File: src/rtl/demux1t8_32_buf_pkg.sv
// Shared constants and helpers for the 1-to-8 buffered demultiplexer.
// The slot count and select width are fixed by the eight output ports.
package demux1t8_32_buf_pkg;

    localparam int NCH       = 8;
    localparam int SEL_W     = 3;
    localparam int DEF_WIDTH = 32;

    // One-hot decode of a slot index, gated by an enable.
    function automatic logic [NCH-1:0] slot_onehot(input logic [SEL_W-1:0] idx,
                                                   input logic             en);
        logic [NCH-1:0] res;
        res = '0;
        if (en) begin
            res[idx] = 1'b1;
        end
        return res;
    endfunction

endpackage

File: src/rtl/demux1t8_32_buf_slot.sv
// One output slot: a data register plus valid flag.
// A write in the same cycle as an ack takes priority, so the slot refills without a bubble.
module demux_slot
    import demux1t8_32_buf_pkg::*;
#(
    parameter int WIDTH = DEF_WIDTH
) (
    input  logic             clk,
    input  logic             rstn,
    input  logic             wr_en,
    input  logic [WIDTH-1:0] wr_data,
    input  logic             ack,
    output logic [WIDTH-1:0] data,
    output logic             vld
);

    always_ff @(posedge clk) begin
        if (!rstn) begin
            data <= '0;
            vld  <= 1'b0;
        end else if (wr_en) begin
            data <= wr_data;
            vld  <= 1'b1;
        end else if (ack) begin
            vld  <= 1'b0;
        end
    end

endmodule

File: src/rtl/demux1t8_32_buf.sv
// Routes one producer word into one of eight registered slots, chosen explicitly or
// by a round-robin pointer, with per-slot backpressure from the consumers' acks.
module demux1t8_32_buf
    import demux1t8_32_buf_pkg::*;
#(
    parameter int WIDTH = DEF_WIDTH
) (
    input  logic             clk,
    input  logic             rstn,
    input  logic             auto,
    input  logic [2:0]       s,
    input  logic [WIDTH-1:0] din,
    input  logic             in_valid,
    output logic             in_ready,
    input  logic [7:0]       ack,
    output logic [WIDTH-1:0] o0,
    output logic [WIDTH-1:0] o1,
    output logic [WIDTH-1:0] o2,
    output logic [WIDTH-1:0] o3,
    output logic [WIDTH-1:0] o4,
    output logic [WIDTH-1:0] o5,
    output logic [WIDTH-1:0] o6,
    output logic [WIDTH-1:0] o7,
    output logic [7:0]       o_vld,
    output logic [2:0]       ptr
);

    logic [SEL_W-1:0] sel;
    logic             acc;
    logic [NCH-1:0]   wr_en;
    logic [WIDTH-1:0] slot_data [NCH];
    logic [NCH-1:0]   slot_vld;

    // An acked slot is treated as empty so it can take a new word this cycle.
    always_comb begin
        sel      = auto ? ptr : s;
        in_ready = ~slot_vld[sel] | ack[sel];
        acc      = in_valid & in_ready;
        wr_en    = slot_onehot(sel, acc);
    end

    always_ff @(posedge clk) begin
        if (!rstn) begin
            ptr <= '0;
        end else if (auto && acc) begin
            ptr <= ptr + 3'd1;
        end
    end

    for (genvar k = 0; k < NCH; k++) begin : g_slot
        demux_slot #(
            .WIDTH (WIDTH)
        ) u_slot (
            .clk     (clk),
            .rstn    (rstn),
            .wr_en   (wr_en[k]),
            .wr_data (din),
            .ack     (ack[k]),
            .data    (slot_data[k]),
            .vld     (slot_vld[k])
        );
    end

    assign o0    = slot_data[0];
    assign o1    = slot_data[1];
    assign o2    = slot_data[2];
    assign o3    = slot_data[3];
    assign o4    = slot_data[4];
    assign o5    = slot_data[5];
    assign o6    = slot_data[6];
    assign o7    = slot_data[7];
    assign o_vld = slot_vld;

endmodule

File: config.mk
export PLATFORM = ihp-sg13g2
export DESIGN_NAME = demux1t8_32_buf
export DESIGN_NICKNAME = d
export VERILOG_FILES = /design/src/rtl/demux1t8_32_buf_pkg.sv /design/src/rtl/demux1t8_32_buf_slot.sv /design/src/rtl/demux1t8_32_buf.sv
export SDC_FILE = /design/constraint.sdc
export NUM_CORES = 1
export LEC_CHECK = 0
export BUFFER_PORTS_ARGS = -buffer_cell sg13g2_buf_4
export CORE_UTILIZATION = 40
export CTS_CLUSTER_SIZE = 6
export DETAILED_ROUTE_END_ITERATION = 10
export PLACE_DENSITY = 0.65
export SLEW_MARGIN = 20
export SYNTH_ARGS = -nofsm -noshare
export SYNTH_HDL_FRONTEND = slang
export SYNTH_SLANG_ARGS = --single-unit
File: constraint.sdc
create_clock -name clk -period 1.5 [get_ports clk]
set_clock_uncertainty 0.15 [all_clocks]
set_input_delay 0.15 -clock clk [delete_from_list [all_inputs] [get_ports clk]]
set_output_delay 0.15 -clock clk [all_outputs]
set_load 0.05 [all_outputs]
File: ihp-sg13g2_excerpts/config.mk
# Excerpt of ihp-sg13g2/config.mk
# The design's config.mk overrides what is set with ?=.
export DONT_USE_CELLS += \
sg13g2_lgcp_1 \
sg13g2_sighold \
sg13g2_slgcp_1 \
sg13g2_dfrbp_2
export MIN_ROUTING_LAYER    ?= Metal2
export MAX_ROUTING_LAYER    ?= Metal5
File: ihp-sg13g2_excerpts/tech.lef
# Excerpt of ihp-sg13g2/lef/sg13g2_tech.lef
LAYER Metal2
  TYPE ROUTING ;
  DIRECTION VERTICAL ;
  PITCH 0.48 ;
  WIDTH 0.20 ;
END Metal2
LAYER Metal3
  TYPE ROUTING ;
  DIRECTION HORIZONTAL ;
  PITCH 0.42 ;
  WIDTH 0.20 ;
END Metal3
LAYER Metal4
  TYPE ROUTING ;
  DIRECTION VERTICAL ;
  PITCH 0.48 ;
  WIDTH 0.20 ;
END Metal4
LAYER Metal5
  TYPE ROUTING ;
  DIRECTION HORIZONTAL ;
  PITCH 0.42 ;
  WIDTH 0.20 ;
END Metal5
# Excerpt of ihp-sg13g2/lef/sg13g2_stdcell.lef
SITE CoreSite
  CLASS CORE ;
  SIZE 0.48 BY 3.78 ;
END CoreSite
File: ihp-sg13g2_excerpts/setRC.tcl
# Excerpt of ihp-sg13g2/setRC.tcl
# Resistance in kohm and capacitance in pF, per um of wire. Final timing uses extracted values instead.
set_layer_rc -layer Metal2 -resistance 2.53519E-03 -capacitance 1.69121E-04
set_layer_rc -layer Metal3 -resistance 1.54329E-03 -capacitance 1.82832E-04
set_layer_rc -layer Metal4 -resistance 6.31424E-04 -capacitance 1.66454E-04
set_layer_rc -layer Metal5 -resistance 6.84051E-04 -capacitance 8.57431E-05
set_wire_rc -signal -resistance 2.07259E-03 -capacitance 1.73072E-04
set_wire_rc -clock -resistance 2.48603E-03 -capacitance 1.44812E-04
File: ihp-sg13g2_excerpts/cells.lib
/* Excerpt of the cell library that the flow read, with its values unchanged. Cells: for some kinds
   of gate, the type with the most instances after synthesis of run 1. Some cells of the worst setup
   path after layout of run 1 are included. Some of that path's arcs have their delay table, in
   full. Where several tables fit an arc's edges, the slowest sets its delay; tables that set no
   delay on this path are left out. The other tables are samples, cut to their first index points.
   Other cells, attributes and tables are omitted. */
/* ihp-sg13g2/lib/sg13g2_stdcell_typ_1p20V_25C.lib */
library (sg13g2_stdcell_typ_1p20V_25C) {
  delay_model : table_lookup;
  capacitive_load_unit (1,pf);
  leakage_power_unit : "1pW";
  time_unit : "1ns";
  voltage_unit : "1V";
  nom_temperature : 25;
  nom_voltage : 1.2;
  operating_conditions (sg13g2_stdcell_typ_1p20V_25C) {
    process : 1;
    temperature : 25;
    voltage : 1.2;
  }
  power_lut_template (POWER_7x7ds1) {
    variable_1 : input_transition_time;
    variable_2 : total_output_net_capacitance;
  }
  lu_table_template (TIMING_DELAY_7x7ds1) {
    variable_1 : input_net_transition;
    variable_2 : total_output_net_capacitance;
  }
  power_lut_template (passive_POWER_7x1ds1) {
    variable_1 : input_transition_time;
  }
  cell (sg13g2_and2_1) {
    area : 9.072;
    cell_leakage_power : 137.61;
    pin (X) {
      direction : "output";
      function : "(A*B)";
    }
    pin (A) {
      direction : "input";
      capacitance : 0.00254256;
    }
    pin (B) {
      direction : "input";
      capacitance : 0.00253612;
    }
  }
  cell (sg13g2_buf_1) {
    area : 7.2576;
    cell_leakage_power : 110.317;
    pin (X) {
      direction : "output";
      function : "A";
    }
    pin (A) {
      direction : "input";
      capacitance : 0.00226339;
    }
  }
  cell (sg13g2_dfrbpq_1) {
    area : 48.9888;
    cell_leakage_power : 510.516;
    pin (Q) {
      direction : "output";
      function : "IQ";
    }
    pin (CLK) {
      direction : "input";
      capacitance : 0.00276968;
      internal_power () {
        rise_power (passive_POWER_7x1ds1) {
          index_1 ("0.0186, 0.0966");
          values ( \
            "0.0110468, 0.0106605" \
          );
        }
      }
    }
    pin (D) {
      direction : "input";
      capacitance : 0.00141962;
    }
    pin (RESET_B) {
      direction : "input";
      capacitance : 0.00508666;
    }
    ff (IQ,IQN) {
      clear : "RESET_B'";
      clocked_on : "CLK";
      next_state : "D";
    }
  }
  cell (sg13g2_mux2_1) {
    area : 18.144;
    cell_leakage_power : 246.339;
    pin (X) {
      direction : "output";
      function : "(!S*A0)+(S*A1)";
      internal_power () {
        related_pin : "S";
        rise_power (POWER_7x7ds1) {
          index_1 ("0.0186, 0.0966, 0.174");
          index_2 ("0.001, 0.0234");
          values ( \
            "0.00907677, 0.00945737", \
            "0.00898543, 0.00934673", \
            "0.00895423, 0.00924473" \
          );
        }
      }
    }
    pin (A0) {
      direction : "input";
      capacitance : 0.00278055;
    }
    pin (A1) {
      direction : "input";
      capacitance : 0.00288461;
    }
    pin (S) {
      direction : "input";
      capacitance : 0.00505031;
    }
  }
  cell (sg13g2_mux2_2) {
    area : 19.9584;
    pin (X) {
      direction : "output";
      function : "(!S*A0)+(S*A1)";
      timing () {
        related_pin : "A1";
        timing_sense : positive_unate;
        timing_type : combinational;
        cell_rise (TIMING_DELAY_7x7ds1) {
          index_1 ("0.0186, 0.0966, 0.174, 0.3294, 0.6408, 1.263, 2.5074");
          index_2 ("0.001, 0.0468, 0.078, 0.1296, 0.216, 0.36, 0.6");
          values ( \
            "0.0843377, 0.16754, 0.211775, 0.283649, 0.40349, 0.602932, 0.935083", \
            "0.120523, 0.205087, 0.24939, 0.321278, 0.441184, 0.640608, 0.972725", \
            "0.146316, 0.233833, 0.278277, 0.350322, 0.470109, 0.669583, 1.00252", \
            "0.183788, 0.277485, 0.322087, 0.393781, 0.513864, 0.713195, 1.04567", \
            "0.23547, 0.342214, 0.387084, 0.459445, 0.578984, 0.778433, 1.1104", \
            "0.306741, 0.430994, 0.479458, 0.552198, 0.670938, 0.869606, 1.20215", \
            "0.393769, 0.545916, 0.600439, 0.675748, 0.79607, 0.993623, 1.32538" \
          );
        }
      }
    }
    pin (A0) {
      direction : "input";
      capacitance : 0.00277208;
    }
    pin (A1) {
      direction : "input";
      capacitance : 0.00287527;
    }
    pin (S) {
      direction : "input";
      capacitance : 0.00504218;
    }
  }
  cell (sg13g2_o21ai_1) {
    area : 9.072;
    pin (Y) {
      direction : "output";
      function : "!((A1+A2)*B1)";
      timing () {
        related_pin : "B1";
        timing_sense : negative_unate;
        timing_type : combinational;
        when : "(!A1 * A2)";
        cell_rise (TIMING_DELAY_7x7ds1) {
          index_1 ("0.0186, 0.0966, 0.174, 0.3294, 0.6408, 1.263, 2.5074");
          index_2 ("0.001, 0.0234, 0.039, 0.0648, 0.108, 0.18, 0.3");
          values ( \
            "0.0262113, 0.103863, 0.156151, 0.242507, 0.386914, 0.627693, 1.0289", \
            "0.049992, 0.147256, 0.200681, 0.287231, 0.43188, 0.672791, 1.0747", \
            "0.0625123, 0.18345, 0.241251, 0.329751, 0.474512, 0.715363, 1.11694", \
            "0.0802571, 0.241576, 0.311932, 0.411152, 0.56194, 0.803997, 1.20556", \
            "0.103777, 0.328262, 0.421662, 0.547293, 0.722422, 0.979961, 1.38616", \
            "0.13537, 0.446501, 0.576663, 0.744918, 0.972709, 1.28196, 1.72688", \
            "0.176977, 0.604649, 0.788552, 1.02673, 1.33513, 1.7471, 2.29607" \
          );
        }
      }
    }
    pin (A1) {
      direction : "input";
      capacitance : 0.00337155;
    }
    pin (A2) {
      direction : "input";
      capacitance : 0.0033406;
    }
    pin (B1) {
      direction : "input";
      capacitance : 0.00320963;
    }
  }
}
=== Cells and area after synthesis of run 1, for the excerpt's cell types ===
{| class="wikitable"
|+ Cells by type
! library cell !! number !! total area (um2)
|-
| and2_1 || 296 || 2685.3
|-
| dfrbpq_1 || 267 || 13080.0
|-
| mux2_1 || 265 || 4808.2
|-
| buf_1 || 74 || 537.1
|-
| o21ai_1 || 8 || 72.6
|-
| other types (20) || 119 || 1821.4
|-
| total || 1029 || 23004.5
|}

=== Slew, load and delay along the final worst setup path of run 1 ===
Loads are pin plus wire capacitance. Wire resistance can move a delay away from a plain table lookup.

* Path kind: flip-flop to output port
* Clock arrival at the launching flip-flop: 0.3146 ns

{| class="wikitable"
|+ Arcs
! library cell !! pins !! edge in and out !! input wire delay (ns) !! input transition (ns) !! fanout !! output load (pF) !! cell delay (ns)
|-
| dfrbpq_2 || CLK->Q || rise->rise || 0.0000 || 0.0231 || 3 || 0.0175 || 0.1954
|-
| mux2_2 || A1->X || rise->rise || 0.0003 || 0.0482 || 4 || 0.0230 || 0.1381
|-
| nor2_2 || A->Y || rise->fall || 0.0004 || 0.0655 || 2 || 0.0114 || 0.0558
|-
| a221oi_1 || B1->Y || fall->rise || 0.0001 || 0.0362 || 2 || 0.0108 || 0.1900
|-
| buf_1 || A->X || rise->rise || 0.0001 || 0.1960 || 1 || 0.0034 || 0.1152
|-
| nand3_1 || A->Y || rise->fall || 0.0000 || 0.0310 || 1 || 0.0076 || 0.0887
|-
| buf_4 || A->X || fall->fall || 0.0001 || 0.0849 || 2 || 0.0136 || 0.1030
|-
| buf_8 || A->X || fall->fall || 0.0002 || 0.0272 || 2 || 0.0076 || 0.0695
|-
| o21ai_1 || B1->Y || fall->rise || 0.0000 || 0.0188 || 1 || 0.0071 || 0.0475
|-
| nand2b_1 || B->Y || rise->fall || 0.0001 || 0.1043 || 1 || 0.0215 || 0.1614
|-
| buf_8 || A->X || fall->fall || 0.0005 || 0.1404 || 1 || 0.0525 || 0.1327
|}

* Arrival time: 1.6143 ns
* Data required time: 1.2000 ns
* Slack: -0.4143 ns

==> results of run 1 <==
## registers in the layout, summed over array words and instances (netlist names)
register and cells:
g_slot.u_slot.data 256, g_slot.u_slot.vld 8, ptr 3
## worst paths after layout
path,cells past startpoint,from,to
worst min register to register,2,g_slot[5].u_slot.vld$_SDFFE_PN0P_,g_slot[5].u_slot.vld$_SDFFE_PN0P_
worst max-delay path,10,ptr[0]$_SDFFE_PN0P_,in_ready
worst max register to register,11,ptr[0]$_SDFFE_PN0P_,g_slot[6].u_slot.data[23]$_SDFFE_PN0P_
worst min-delay path,3,din[0],g_slot[2].u_slot.data[0]$_SDFFE_PN0P_
## area by class of cell
type	instances	area, sq um	share of cell area (%)
flip-flops and latches	267	13100	39.2
multi-input cells	640	8280	24.8
repair buffers	515	7560	22.7
inverters	5	27.2	0.0816
clock buffers	63	2450	7.35
tie cells	267	1940	5.81
## through the flow
stage	setup WS (ps)	std cells
3_3_place_gp	-309	1649
5_1_grt	-487	1757
2_1_floorplan	-170	1295
6_report	-414	1757
3_5_place_dp	-381	1650
4_1_cts	-340	1756
## critical path: cells and delay by family, from the launching register on
family | cells | cell delay, ps
buf+inv | 4 | 420
mux | 1 | 140
flops | 1 | 200
compound gates | 2 | 240
simple gates | 3 | 310
## metal layers
metal	vias up	wire [um]
Metal5	-	0
Metal1	4789	-
Metal2	3969	28800
Metal3	72	24500
Metal4	0	457
## cell usage in the layout (no fill, tap or decap), drive strengths merged
cell type	Yosys	routed
nor2	9	9
nand2b	11	11
dfrbpq	267	267
nand4	1	1
dlygate4sd3	0	9
inv	5	5
nand2	7	7
mux2	265	265
nor3	1	1
buf	116	569
a21o	2	2
a21oi	10	10
nand3	6	6
tiehi	1	267
mux4	1	1
and4	1	1
o21ai	8	8
nor2b	14	14
and2	296	296
a22oi	7	7
a221oi	1	1
## where the power goes
group / internal (mW) / switching, mW
Combinational: 0.680 / 0.811
Clock: 5.14 / 2.34
Sequential: 9.89 / 0.0774
## timing repair
item                                    in CTS  in global routing
pin swaps                                    7                  6
hold endpoints to repair                     9                  0
hold buffers                                 9                  0
setup buffers                               39                 11
endpoints found under the setup margin     267                268
gates resized for setup                     69                 13
## cell families after synthesis
| family | Yosys count | share of synthesized area (%) |
|---|---|---|
| AND/OR/NAND/NOR | 346 | 13.6 |
| flip-flops | 267 | 56.9 |
| multiplexers | 266 | 21.1 |
| buffers and inverters | 121 | 7.26 |
| AO/OA/AOI/OAI | 28 | 1.21 |
| other | 1 | 0.0315 |
==> results_tabular.tex, run 1 <==
\begin{tabular}{lr}
\hline
Metric & Value \\
\hline
\multicolumn{2}{l}{\textbf{Route}} \\
Per-cell via count in the routed design & 5.03 \\
Total number of vias & 8830 \\
Detailed-route wire length per cell & 30.7 um \\
First-pass detailed-route iteration total & 4 \\
Wire length after detailed routing & approximately 54 mm \\
Number of antenna-violating nets in the routed design & 0 \\
Total DRC errors in the routed layout & 0 \\
Number of DRC markers in iteration 0 & 330 \\
\multicolumn{2}{l}{\textbf{Logic synthesis}} \\
Count of warnings emitted by yosys & 1 \\
Most instantiated library cell after synthesis & sg13g2\_and2\_1 \\
Share of the synthesized area in the top cell type & a little under three fifths \\
Cell Area, Synth & between 20000 and 25000 sq um \\
Largest area contributor in the synthesized netlist & sg13g2\_dfrbpq\_1 \\
Instance count of the mapped netlist & 1029 \\
Post-synth top flop & sg13g2\_dfrbpq\_1 \\
Post-synthesis sequential element count & 267 \\
Mean cell area of the mapped netlist & 22.4 sq um \\
Post-synth top cells & sg13g2\_and2\_1, sg13g2\_dfrbpq\_1, sg13g2\_mux2\_1, sg13g2\_buf\_1, sg13g2\_buf\_8 \\
Netlist cell types & 25 \\
Cells taking the most area after synthesis & sg13g2\_dfrbpq\_1, sg13g2\_mux2\_1, sg13g2\_and2\_1, sg13g2\_buf\_16, sg13g2\_buf\_1 \\
Part of the Yosys area used for sequential elements & 56.9\% \\
\multicolumn{2}{l}{\textbf{CTS}} \\
TritonCTS buffer count & between 50 and 60 \\
Clk sinks & 267 \\
Number of levels in the clock H-tree & 3 \\
Clock tree from TritonCTS & built \\
Source-to-sink clock delay at the later pin of the worst-skew pair & 320 ps \\
Clk slew on worst S/H paths & 20 ps \\
Clock buffer depth & 3 \\
CTS Root Cell & sg13g2\_buf\_8 \\
\multicolumn{2}{l}{\textbf{Outcome}} \\
Outcome & finished, violations left \\
Violations in the final reports & negative setup slack \\
\multicolumn{2}{l}{\textbf{GRT}} \\
Number of antenna violations at the first check in global routing & 0 \\
Layer with the highest usage & Metal2 \\
Vias in the first global route & 9884 \\
Leftover overflow at the end of global routing & 0 \\
GRT Metal2 Usage & 22.1\% \\
Pin count of the biggest net entering global routing & 9 \\
GR Layer Usage Metal4 & 0\% \\
Global-route track usage on Metal3 & 15.3\% \\
Wire length of the first global-routing pass & between 70 and 80 mm \\
Gr usage total & a little under a tenth \\
\multicolumn{2}{l}{\textbf{Power and ir drop}} \\
Power density over the cells & 568 nW/um\^{}2 \\
Peak supply drop & 0.0128 V \\
Reported leakage power & approximately 1800 nW \\
Total power draw & $\sim$19 mW \\
\multicolumn{2}{l}{\textbf{Worst setup path}} \\
Max incr delay on CP & about 200 ps \\
Maximum fanout encountered on the critical timing path & 4 \\
CP Capture Type & output pin \\
Cell chain of the critical path & mux2\_2 > nor2\_2 > a221oi\_1 > buf\_1 > nand3\_1 > buf\_4 > buf\_8 > o21ai\_1 > nand2b\_1 > buf\_8 \\
Arrival time worst endpoint & 1610 ps \\
Worst path required time & 1200 ps \\
Worst Path Class, Setup & reg -> out \\
Reg-to-reg setup timing slack & -280 ps \\
Startpoint kind of the worst setup timing path & register \\
Cell type with the highest occurrence count on the critical path & sg13g2\_buf\_8 \\
Standard cell with the maximum stage delay on the critical path & sg13g2\_dfrbpq\_2 \\
\multicolumn{2}{l}{\textbf{Place}} \\
Buffers on Ports & 314 \\
Placed inst area & 29700 sq um \\
Last weighted congestion value of the routability-driven placer & 0.565 \\
Detail Placement HPWL & 41.6 mm \\
\multicolumn{2}{l}{\textbf{Worst hold path}} \\
Hold Path Class & in -> reg \\
\multicolumn{2}{l}{\textbf{STA}} \\
RSZ-0062 raised after global routing & yes \\
Total count of hold-check failures in the final report & 0 \\
Final total negative setup slack & -59380 ps \\
Post-route worst setup slack & -414 ps \\
Worst hold margin & 71.1 ps \\
Maximum clock frequency & 522 MHz \\
Worst slew margin & 88.1\% \\
Least-Margin Pin Slew & 300 ps \\
Crit path time final & about 1900 ps \\
Total of endpoints with negative setup slack in the final report & 268 \\
Post-route clock period utilization & 128\% \\
Number of max-fanout violations in the final report & 0 \\
Count of pins over their slew limit & 0 \\
\multicolumn{2}{l}{\textbf{Floorplan}} \\
DIE AREA & roughly 76000 sq um \\
Core region area & between 50000 and 60000 sq um \\
Number of tap cells added at floorplan & 0 \\
Number of rows created at floorplan & 63 \\
Horizontal die dimension & 275 um \\
Vert. Die Dim & 275 um \\
Number of top-level design ports & 315 \\
Starting utilization of the core area & 40.3\% \\
\multicolumn{2}{l}{\textbf{Layout}} \\
Number of antenna diodes & 0 \\
Count of filler cells inserted in the layout & 2815 \\
P\&R area growth vs syn & 44.9\% \\
Proportion of layout cells with a drive suffix above 1 & a little over a quarter \\
Post-layout instance area & 33300 sq um \\
Final core occ & about three fifths \\
Post-layout net count & around 1800 \\
\multicolumn{2}{l}{\textbf{Flow run}} \\
Maxcap violations & 0 \\
\hline
\end{tabular}
Note: power is estimated with default switching activity, not from simulation.
==> run 2, diff against run 1 <==
--- a/config.mk
+++ b/config.mk
@@ -13,4 +13,5 @@
 export SLEW_MARGIN = 20
 export SYNTH_ARGS = -nofsm -noshare
 export SYNTH_HDL_FRONTEND = slang
+export SYNTH_HIERARCHICAL = 1
 export SYNTH_SLANG_ARGS = --single-unit
==> run 2 against run 1 <==
Net effect:
- synthesized area grew 1.7%
- register-to-register slack gained 40 ps
- largest power group unchanged
- the flow still finishes with violations (negative setup slack)
- total power shrank 0.30%
- die area grew 1.5%
- flip-flop and latch count is the same
- worst hold slack gained 82 ps
- clock power grew 0.8%
- global-route usage grew 0.74 points
- worst setup slack gained 180 ps
- critical endpoint is now g_slot[7].u_slot/data[14]$_SDFFE_PN0P_
==> results_tabular.tex, run 2 <==
\begin{tabular}{lr}
\hline
Metric & Value \\
\hline
\multicolumn{2}{l}{\textbf{Outcome}} \\
Outcome & finished, violations left \\
Violations in the final reports & negative setup slack \\
\multicolumn{2}{l}{\textbf{Floorplan}} \\
Horizontal die dimension & 277 um \\
Number of tap cells added at floorplan & 0 \\
Number of top-level design ports & around 320 \\
Core region area & 57500 sq um \\
DIE AREA & 76600 sq um \\
Starting utilization of the core area & 40.7\% \\
Vert. Die Dim & roughly 280 um \\
Number of rows created at floorplan & 63 \\
\multicolumn{2}{l}{\textbf{Logic synthesis}} \\
Part of the Yosys area used for sequential elements & 55.9\% \\
Mean cell area of the mapped netlist & 19.2 sq um \\
Share of the synthesized area in the top cell type & 55.9\% \\
Most instantiated library cell after synthesis & sg13g2\_dfrbpq\_1 \\
Cell Area, Synth & roughly 23000 sq um \\
Netlist cell types & 25 \\
Instance count of the mapped netlist & 1220 \\
Post-synth top flop & sg13g2\_dfrbpq\_1 \\
Count of warnings emitted by yosys & 11 \\
Largest area contributor in the synthesized netlist & sg13g2\_dfrbpq\_1 \\
Post-synthesis sequential element count & 267 \\
Post-synth top cells & sg13g2\_dfrbpq\_1, sg13g2\_nand2b\_1, sg13g2\_nand2\_1, sg13g2\_a21oi\_2, sg13g2\_a21oi\_1 \\
Cells taking the most area after synthesis & sg13g2\_dfrbpq\_1, sg13g2\_nand2b\_1, sg13g2\_a21oi\_2, sg13g2\_nand2\_1, sg13g2\_buf\_16 \\
\multicolumn{2}{l}{\textbf{STA}} \\
Post-route clock period utilization & 116\% \\
RSZ-0062 raised after global routing & yes \\
Number of max-fanout violations in the final report & 0 \\
Crit path time final & 1740 ps \\
Final total negative setup slack & -41990 ps \\
Least-Margin Pin Slew & 291 ps \\
Maximum clock frequency & 575 MHz \\
Post-route worst setup slack & -239 ps \\
Worst slew margin & 88.4\% \\
Total count of hold-check failures in the final report & 0 \\
Count of pins over their slew limit & 0 \\
Total of endpoints with negative setup slack in the final report & 265 \\
\multicolumn{2}{l}{\textbf{Worst setup path}} \\
Startpoint of the lowest-slack register-to-register path & ptr[2]\$\_SDFFE\_PN0P\_ \\
Capture point of the critical path & g\_slot[7].u\_slot/data[14]\$\_SDFFE\_PN0P\_ \\
First element of the critical path & ptr[2]\$\_SDFFE\_PN0P\_ \\
Cell chain of the critical path & mux2\_2 > mux2\_1 > a22oi\_1 > nand3\_1 > buf\_4 > nor3\_2 > buf\_8 > buf\_8 > buf\_2 > nand2b\_1 > a21oi\_2 \\
Worst Path Class, Setup & reg -> reg \\
Capture point of the worst reg-to-reg path & g\_slot[7].u\_slot/data[14]\$\_SDFFE\_PN0P\_ \\
Worst path required time & 1540 ps \\
CP Capture Type & register \\
Cell type with the highest occurrence count on the critical path & sg13g2\_buf\_8 \\
Arrival time worst endpoint & 1780 ps \\
Max incr delay on CP & 180 ps \\
Startpoint kind of the worst setup timing path & register \\
Reg-to-reg setup timing slack & -240 ps \\
Standard cell with the maximum stage delay on the critical path & sg13g2\_dfrbpq\_2 \\
Maximum fanout encountered on the critical timing path & 8 \\
Worst Reg2Reg Path Length in Cells & 11 \\
\multicolumn{2}{l}{\textbf{Route}} \\
Wire length after detailed routing & 59.1 mm \\
Detailed-route wire length per cell & 29.2 um \\
First-pass detailed-route iteration total & 4 \\
Metal2 wire length & roughly 30 mm \\
Number of DRC markers in iteration 0 & 417 \\
Total Metal4 wirelength after detailed routing & 1.07 mm \\
Total number of vias & between 10000 and 15000 \\
Total DRC errors in the routed layout & 0 \\
Per-cell via count in the routed design & 5.12 \\
Metal3 wirelength from detailed routing & 27.2 mm \\
Number of antenna-violating nets in the routed design & 0 \\
\multicolumn{2}{l}{\textbf{Layout}} \\
Most flops, register & g\_slot.u\_slot/data \\
Number of antenna diodes & 0 \\
Biggest registers after layout & g\_slot.u\_slot/data (256), g\_slot.u\_slot/vld (8), ptr (3) \\
Most used cells in the layout excluding fill and tap cells & sg13g2\_buf\_4, sg13g2\_tiehi, sg13g2\_nand2b\_1, sg13g2\_dfrbpq\_1, sg13g2\_nand2\_2 \\
Post-layout net count & about 2100 \\
Number of flip-flops in the largest register & between 200 and 300 \\
Count of filler cells inserted in the layout & 2907 \\
Proportion of layout cells with a drive suffix above 1 & a little over two fifths \\
Commonest non-fill, non-tap cell in the layout & sg13g2\_buf\_4 \\
P\&R area growth vs syn & 47.9\% \\
\multicolumn{2}{l}{\textbf{CTS}} \\
Number of levels in the clock H-tree & 3 \\
CTS Root Cell & sg13g2\_buf\_8 \\
Clock tree from TritonCTS & built \\
Clock buffer depth & 3 \\
Clk slew on worst S/H paths & 20 ps \\
TritonCTS buffer count & 54 \\
Clk sinks & roughly 270 \\
Source-to-sink clock delay at the later pin of the worst-skew pair & 320 ps \\
\multicolumn{2}{l}{\textbf{Power and ir drop}} \\
Peak supply drop & around 0.016 V \\
Reported leakage power & 1740 nW \\
Power density over the cells & 546 nW/um\^{}2 \\
Total power draw & approximately 19 mW \\
\multicolumn{2}{l}{\textbf{GRT}} \\
Wire length of the first global-routing pass & about 86 mm \\
Leftover overflow at the end of global routing & 0 \\
Number of antenna violations at the first check in global routing & 0 \\
Vias in the first global route & $\sim$11000 \\
Pin count of the biggest net entering global routing & 9 \\
Gr usage total & 9.91\% \\
\multicolumn{2}{l}{\textbf{Place}} \\
Buffers on Ports & 314 \\
Detail Placement HPWL & $\sim$46 mm \\
Last weighted congestion value of the routability-driven placer & 0.543 \\
\multicolumn{2}{l}{\textbf{Worst hold path}} \\
Hold Path Class & reg -> reg \\
Worst hold path cell count & 2 \\
\multicolumn{2}{l}{\textbf{Flow run}} \\
Maxcap violations & 0 \\
\hline
\end{tabular}
==> run 2: changes by cell type in the layout (fill, tap and decap cells not counted), moves of 8 or more <==
cell,before,now
sg13g2_nand2b_1,11,266
sg13g2_inv_2,0,8
sg13g2_mux2_1,263,7
sg13g2_nor3_2,0,8
sg13g2_and2_1,296,7
sg13g2_buf_8,47,62
sg13g2_nand2_2,1,193
sg13g2_dlygate4sd3_1,9,42
sg13g2_a21oi_2,5,167
sg13g2_nand2_1,6,64
sg13g2_buf_16,67,55
sg13g2_a21oi_1,5,99
==> run 2: power by group <==
group	internal (mW)	switching, mW
Clock	5.13	2.41
Combinational	0.582	0.844
Sequential	9.85	0.0708
Total	15.6	3.32
==> run 2: what timing repair did <==
action	4_1_cts	5_1_grt
setup buffers	16	2
hold endpoints to repair	267	0
hold buffers	42	0
pin swaps	1	1
resized for setup	39	4
endpoints found under the setup margin	265	265
==> run 2: how the worst min path moves through the flow <==
stage                                     startpoint                                endpoint  slack (ps)
2_1_floorplan                                din[29]  g_slot[5].u_slot/data[29]$_SDFFE_PN0P_         100
3_3_place_gp   g_slot[7].u_slot/data[1]$_SDFFE_PN0P_   g_slot[7].u_slot/data[1]$_SDFFE_PN0P_         140
3_5_place_dp   g_slot[0].u_slot/data[2]$_SDFFE_PN0P_   g_slot[0].u_slot/data[2]$_SDFFE_PN0P_         150
4_1_cts                                         auto                     ptr[0]$_SDFFE_PN0P_         130
5_1_grt                                         auto                     ptr[0]$_SDFFE_PN0P_         160
6_report       g_slot[0].u_slot/data[2]$_SDFFE_PN0P_   g_slot[0].u_slot/data[2]$_SDFFE_PN0P_         150
==> run 2: cell type report <==
| cell class | instances | area (sq um) | share of cell area, % |
|---|---|---|---|
| Tie cell | 267 | 1940 | 5.60 |
| Timing Repair Buffer | 566 | 8060 | 23.3 |
| Inverter | 18 | 151 | 0.435 |
| Sequential cell | 267 | 13100 | 37.8 |
| Clock buffer | 62 | 2440 | 7.06 |
| Multi-Input combinational cell | 843 | 8940 | 25.8 |
==> run 2: worst max-delay path, delay by kind of cell, from the launching register on <==
kind	cells	cell delay [ps]
DFF	1	180
and+or+nand+nor	3	330
buffers and inverters	4	440
muxes	2	330
AOI/OAI and AO/OA	2	170
==> run 2: cell families (layout without fill, tap and decap cells) <==
| logic type | after synthesis | in the layout | share of synthesized area [%] |
|---|---|---|---|
| AND/OR/NAND/NOR | 562 | 562 | 19.9 |
| AO/OA/AOI/OAI | 273 | 273 | 14.3 |
| flip-flops | 267 | 267 | 55.9 |
| buffers and inverters | 101 | 646 | 8.96 |
| other | 9 | 267 | 0.279 |
| multiplexers | 8 | 8 | 0.620 |
==> run 2: per-layer routing <==
layer	up-vias	share of wire (%)	track usage, %
Metal1	5507	-	-
Metal2	4714	52	23.6
Metal3	129	46	16.7
Metal4	2	1.8	0.0169
Metal5	-	0.010	0
==> run 2: stage by stage <==
stage | setup slack [ps] | hold WS, ps | cell area [sq um] | utilization [%] | std cells
after floorplan | -277 | 99.2 | 26600 | - | 1478
after global placement | -388 | 142 | 31100 | 54.1 | 1902
after detailed placement | -446 | 147 | 31100 | 54.1 | 1904
after CTS | -243 | 127 | 34600 | 60.2 | 2023
after global routing | -327 | 157 | 34600 | 60.2 | 2023
final | -239 | 153 | 34600 | 60.2 | 2023
==> run 3, diff against run 2 <==
--- a/config.mk
+++ b/config.mk
@@ -6,10 +6,10 @@
 export NUM_CORES = 1
 export LEC_CHECK = 0
 export BUFFER_PORTS_ARGS = -buffer_cell sg13g2_buf_4
-export CORE_UTILIZATION = 40
+export CORE_UTILIZATION = 45
 export CTS_CLUSTER_SIZE = 6
 export DETAILED_ROUTE_END_ITERATION = 10
-export PLACE_DENSITY = 0.65
+export PLACE_DENSITY = 0.72
 export SLEW_MARGIN = 20
 export SYNTH_ARGS = -nofsm -noshare
 export SYNTH_HDL_FRONTEND = slang
==> run 3 against run 2 <==
Net effect:
- the flow still finishes with violations (negative setup slack)
- via count decreased by 0.50%
- first-iteration DRC count decreased by 1.2%
- clock power about the same
- die area fell by 9.7%
- sequential share of layout area is 0.53 points higher
- final area decreased by 1.4%
- clock-buffer cell count increased by 1
- sequential power barely moved
==> results_tabular.tex, run 3 (same netlist as run 2, synthesis figures left out) <==
\begin{tabular}{lr}
\hline
Metric & Value \\
\hline
\multicolumn{2}{l}{\textbf{Outcome}} \\
Outcome & finished, violations left \\
Violations in the final reports & negative setup slack \\
\multicolumn{2}{l}{\textbf{CTS}} \\
Clock buffer depth & 3 \\
CTS Root Cell & sg13g2\_buf\_8 \\
Source-to-sink clock delay at the later pin of the worst-skew pair & 320 ps \\
Clk slew on worst S/H paths & 20 ps \\
Clk sinks & $\sim$270 \\
Number of levels in the clock H-tree & 3 \\
TritonCTS buffer count & 54 \\
Clock tree from TritonCTS & built \\
\multicolumn{2}{l}{\textbf{GRT}} \\
Gr usage total & 11.0\% \\
Vias in the first global route & approximately 11000 \\
Pin count of the biggest net entering global routing & 9 \\
Wire length of the first global-routing pass & 86.0 mm \\
Number of antenna violations at the first check in global routing & 0 \\
Leftover overflow at the end of global routing & 0 \\
\multicolumn{2}{l}{\textbf{Worst setup path}} \\
Worst Path Class, Setup & reg -> reg \\
Arrival time worst endpoint & 1830 ps \\
Worst path required time & 1530 ps \\
Max incr delay on CP & around 180 ps \\
Cell type with the highest occurrence count on the critical path & sg13g2\_buf\_4 \\
Cell chain of the critical path & mux2\_2 > mux2\_1 > a22oi\_1 > nand3\_1 > buf\_4 > nor3\_2 > buf\_8 > buf\_4 > nand2b\_1 > a21oi\_2 \\
Maximum fanout encountered on the critical timing path & 8 \\
CP Capture Type & register \\
Startpoint kind of the worst setup timing path & register \\
Standard cell with the maximum stage delay on the critical path & sg13g2\_dfrbpq\_2 \\
\multicolumn{2}{l}{\textbf{Route}} \\
Number of DRC markers in iteration 0 & a little over 400 \\
Detailed-route wire length per cell & 29.3 um \\
Number of antenna-violating nets in the routed design & 0 \\
Per-cell via count in the routed design & 5.13 \\
Total DRC errors in the routed layout & 0 \\
Total number of vias & between 10000 and 15000 \\
First-pass detailed-route iteration total & 6 \\
Wire length after detailed routing & 58.7 mm \\
\multicolumn{2}{l}{\textbf{Place}} \\
Last weighted congestion value of the routability-driven placer & 0.555 \\
Detail Placement HPWL & 45.5 mm \\
Buffers on Ports & 314 \\
\multicolumn{2}{l}{\textbf{STA}} \\
Total of endpoints with negative setup slack in the final report & 265 \\
Worst slew margin & 89.0\% \\
Crit path time final & 1790 ps \\
Post-route clock period utilization & 120\% \\
Post-route worst setup slack & -293 ps \\
Total count of hold-check failures in the final report & 0 \\
RSZ-0062 raised after global routing & yes \\
Worst hold margin & 155 ps \\
Number of max-fanout violations in the final report & 0 \\
Maximum clock frequency & 558 MHz \\
Least-Margin Pin Slew & approximately 280 ps \\
Count of pins over their slew limit & 0 \\
\multicolumn{2}{l}{\textbf{Power and ir drop}} \\
Peak supply drop & 0.0107 V \\
Reported leakage power & $\sim$1300 nW \\
Power density over the cells & approximately 550 nW/um\^{}2 \\
\multicolumn{2}{l}{\textbf{Floorplan}} \\
Number of rows created at floorplan & 59 \\
Vert. Die Dim & 263 um \\
Number of tap cells added at floorplan & 0 \\
Number of top-level design ports & 315 \\
DIE AREA & 69200 sq um \\
Horizontal die dimension & 263 um \\
Starting utilization of the core area & 46.1\% \\
Core region area & 50700 sq um \\
\multicolumn{2}{l}{\textbf{Worst hold path}} \\
Hold Path Class & reg -> reg \\
\multicolumn{2}{l}{\textbf{Layout}} \\
Commonest non-fill, non-tap cell in the layout & sg13g2\_buf\_4 \\
Number of flip-flops in the largest register & 256 \\
Final core occ & between 60\% and 70\% \\
Biggest registers after layout & g\_slot.u\_slot/data (256), g\_slot.u\_slot/vld (8), ptr (3) \\
Post-layout net count & 2047 \\
Proportion of layout cells with a drive suffix above 1 & 42.1\% \\
Count of filler cells inserted in the layout & between 2000 and 2500 \\
Most used cells in the layout excluding fill and tap cells & sg13g2\_buf\_4, sg13g2\_tiehi, sg13g2\_nand2b\_1, sg13g2\_dfrbpq\_1, sg13g2\_nand2\_2 \\
Most flops, register & g\_slot.u\_slot/data \\
P\&R area growth vs syn & 45.9\% \\
Number of antenna diodes & 0 \\
\multicolumn{2}{l}{\textbf{Flow run}} \\
Maxcap violations & 0 \\
\hline
\end{tabular}
## run 3: path summary, 6_finish.rpt
| path | startpoint | to | slack [ps] | depth (start not counted) |
|---|---|---|---|---|
| setup reg to reg | ptr[2]$_SDFFE_PN0P_ | g_slot[7].u_slot/data[19]$_SDFFE_PN0P_ | -290 | 10 |
| setup / recovery | ptr[2]$_SDFFE_PN0P_ | g_slot[7].u_slot/data[19]$_SDFFE_PN0P_ | -290 | 10 |
| hold / removal | g_slot[7].u_slot/data[16]$_SDFFE_PN0P_ | g_slot[7].u_slot/data[16]$_SDFFE_PN0P_ | 150 | 2 |
| hold reg to reg | g_slot[7].u_slot/data[16]$_SDFFE_PN0P_ | g_slot[7].u_slot/data[16]$_SDFFE_PN0P_ | 150 | 2 |
## run 3: repair_timing
action / in CTS / in global routing
pin swaps: 2 / 3
resized for setup: 26 / 1
setup endpoints to repair: 265 / 265
gates cloned: 0 / 0
endpoints found under the hold margin: 267 / 0
setup buffers: 7 / 1
hold buffers: 42 / 0
## run 3: area by class of cell
| class | count | area, sq um | share of cell area [%] |
|---|---|---|---|
| timing repair buffer | 549 | 7580 | 22.2 |
| tie | 267 | 1940 | 5.68 |
| inverter | 18 | 151 | 0.441 |
| clock buffer | 63 | 2450 | 7.18 |
| sequential | 267 | 13100 | 38.3 |
| multi-input combinational | 843 | 8940 | 26.2 |
## run 3: report_power, final
| part | switching (mW) | internal (mW) |
|---|---|---|
| logic | 0.840 | 0.556 |
| registers | 0.0692 | 9.85 |
| clock network | 2.38 | 5.14 |
## run 3: per-layer routing
metal   up-vias  wire (um)  global-route usage, %
Metal1     5484          -                      -
Metal2     4709      31300                   26.8
Metal3      105      26700                   17.9
Metal4        2        678                      0
Metal5        -         12                      0
## run 3: critical path, delay by kind of cell, from the launching register on
kind,cells,cell delay (ps)
AND/OR/NAND/NOR,3,420
buffers and inverters,3,420
multiplexers,2,320
flip-flops,1,180
AO/OA/AOI/OAI,2,160
## run 3: per-stage QoR
stage | TNS (ps) | cells | area (sq um) | power [mW] | setup slack [ps]
global placement | -84280 | 1893 | 30800 | 11.3 | -420
finish | -59690 | 2007 | 34100 | 18.8 | -293
floorplan | -65320 | 1478 | 26600 | 10.8 | -277
detailed placement | -90940 | 1894 | 30800 | 11.3 | -474
global route | -77330 | 2007 | 34100 | 19.3 | -366
CTS | -56530 | 2006 | 34100 | 18.9 | -286
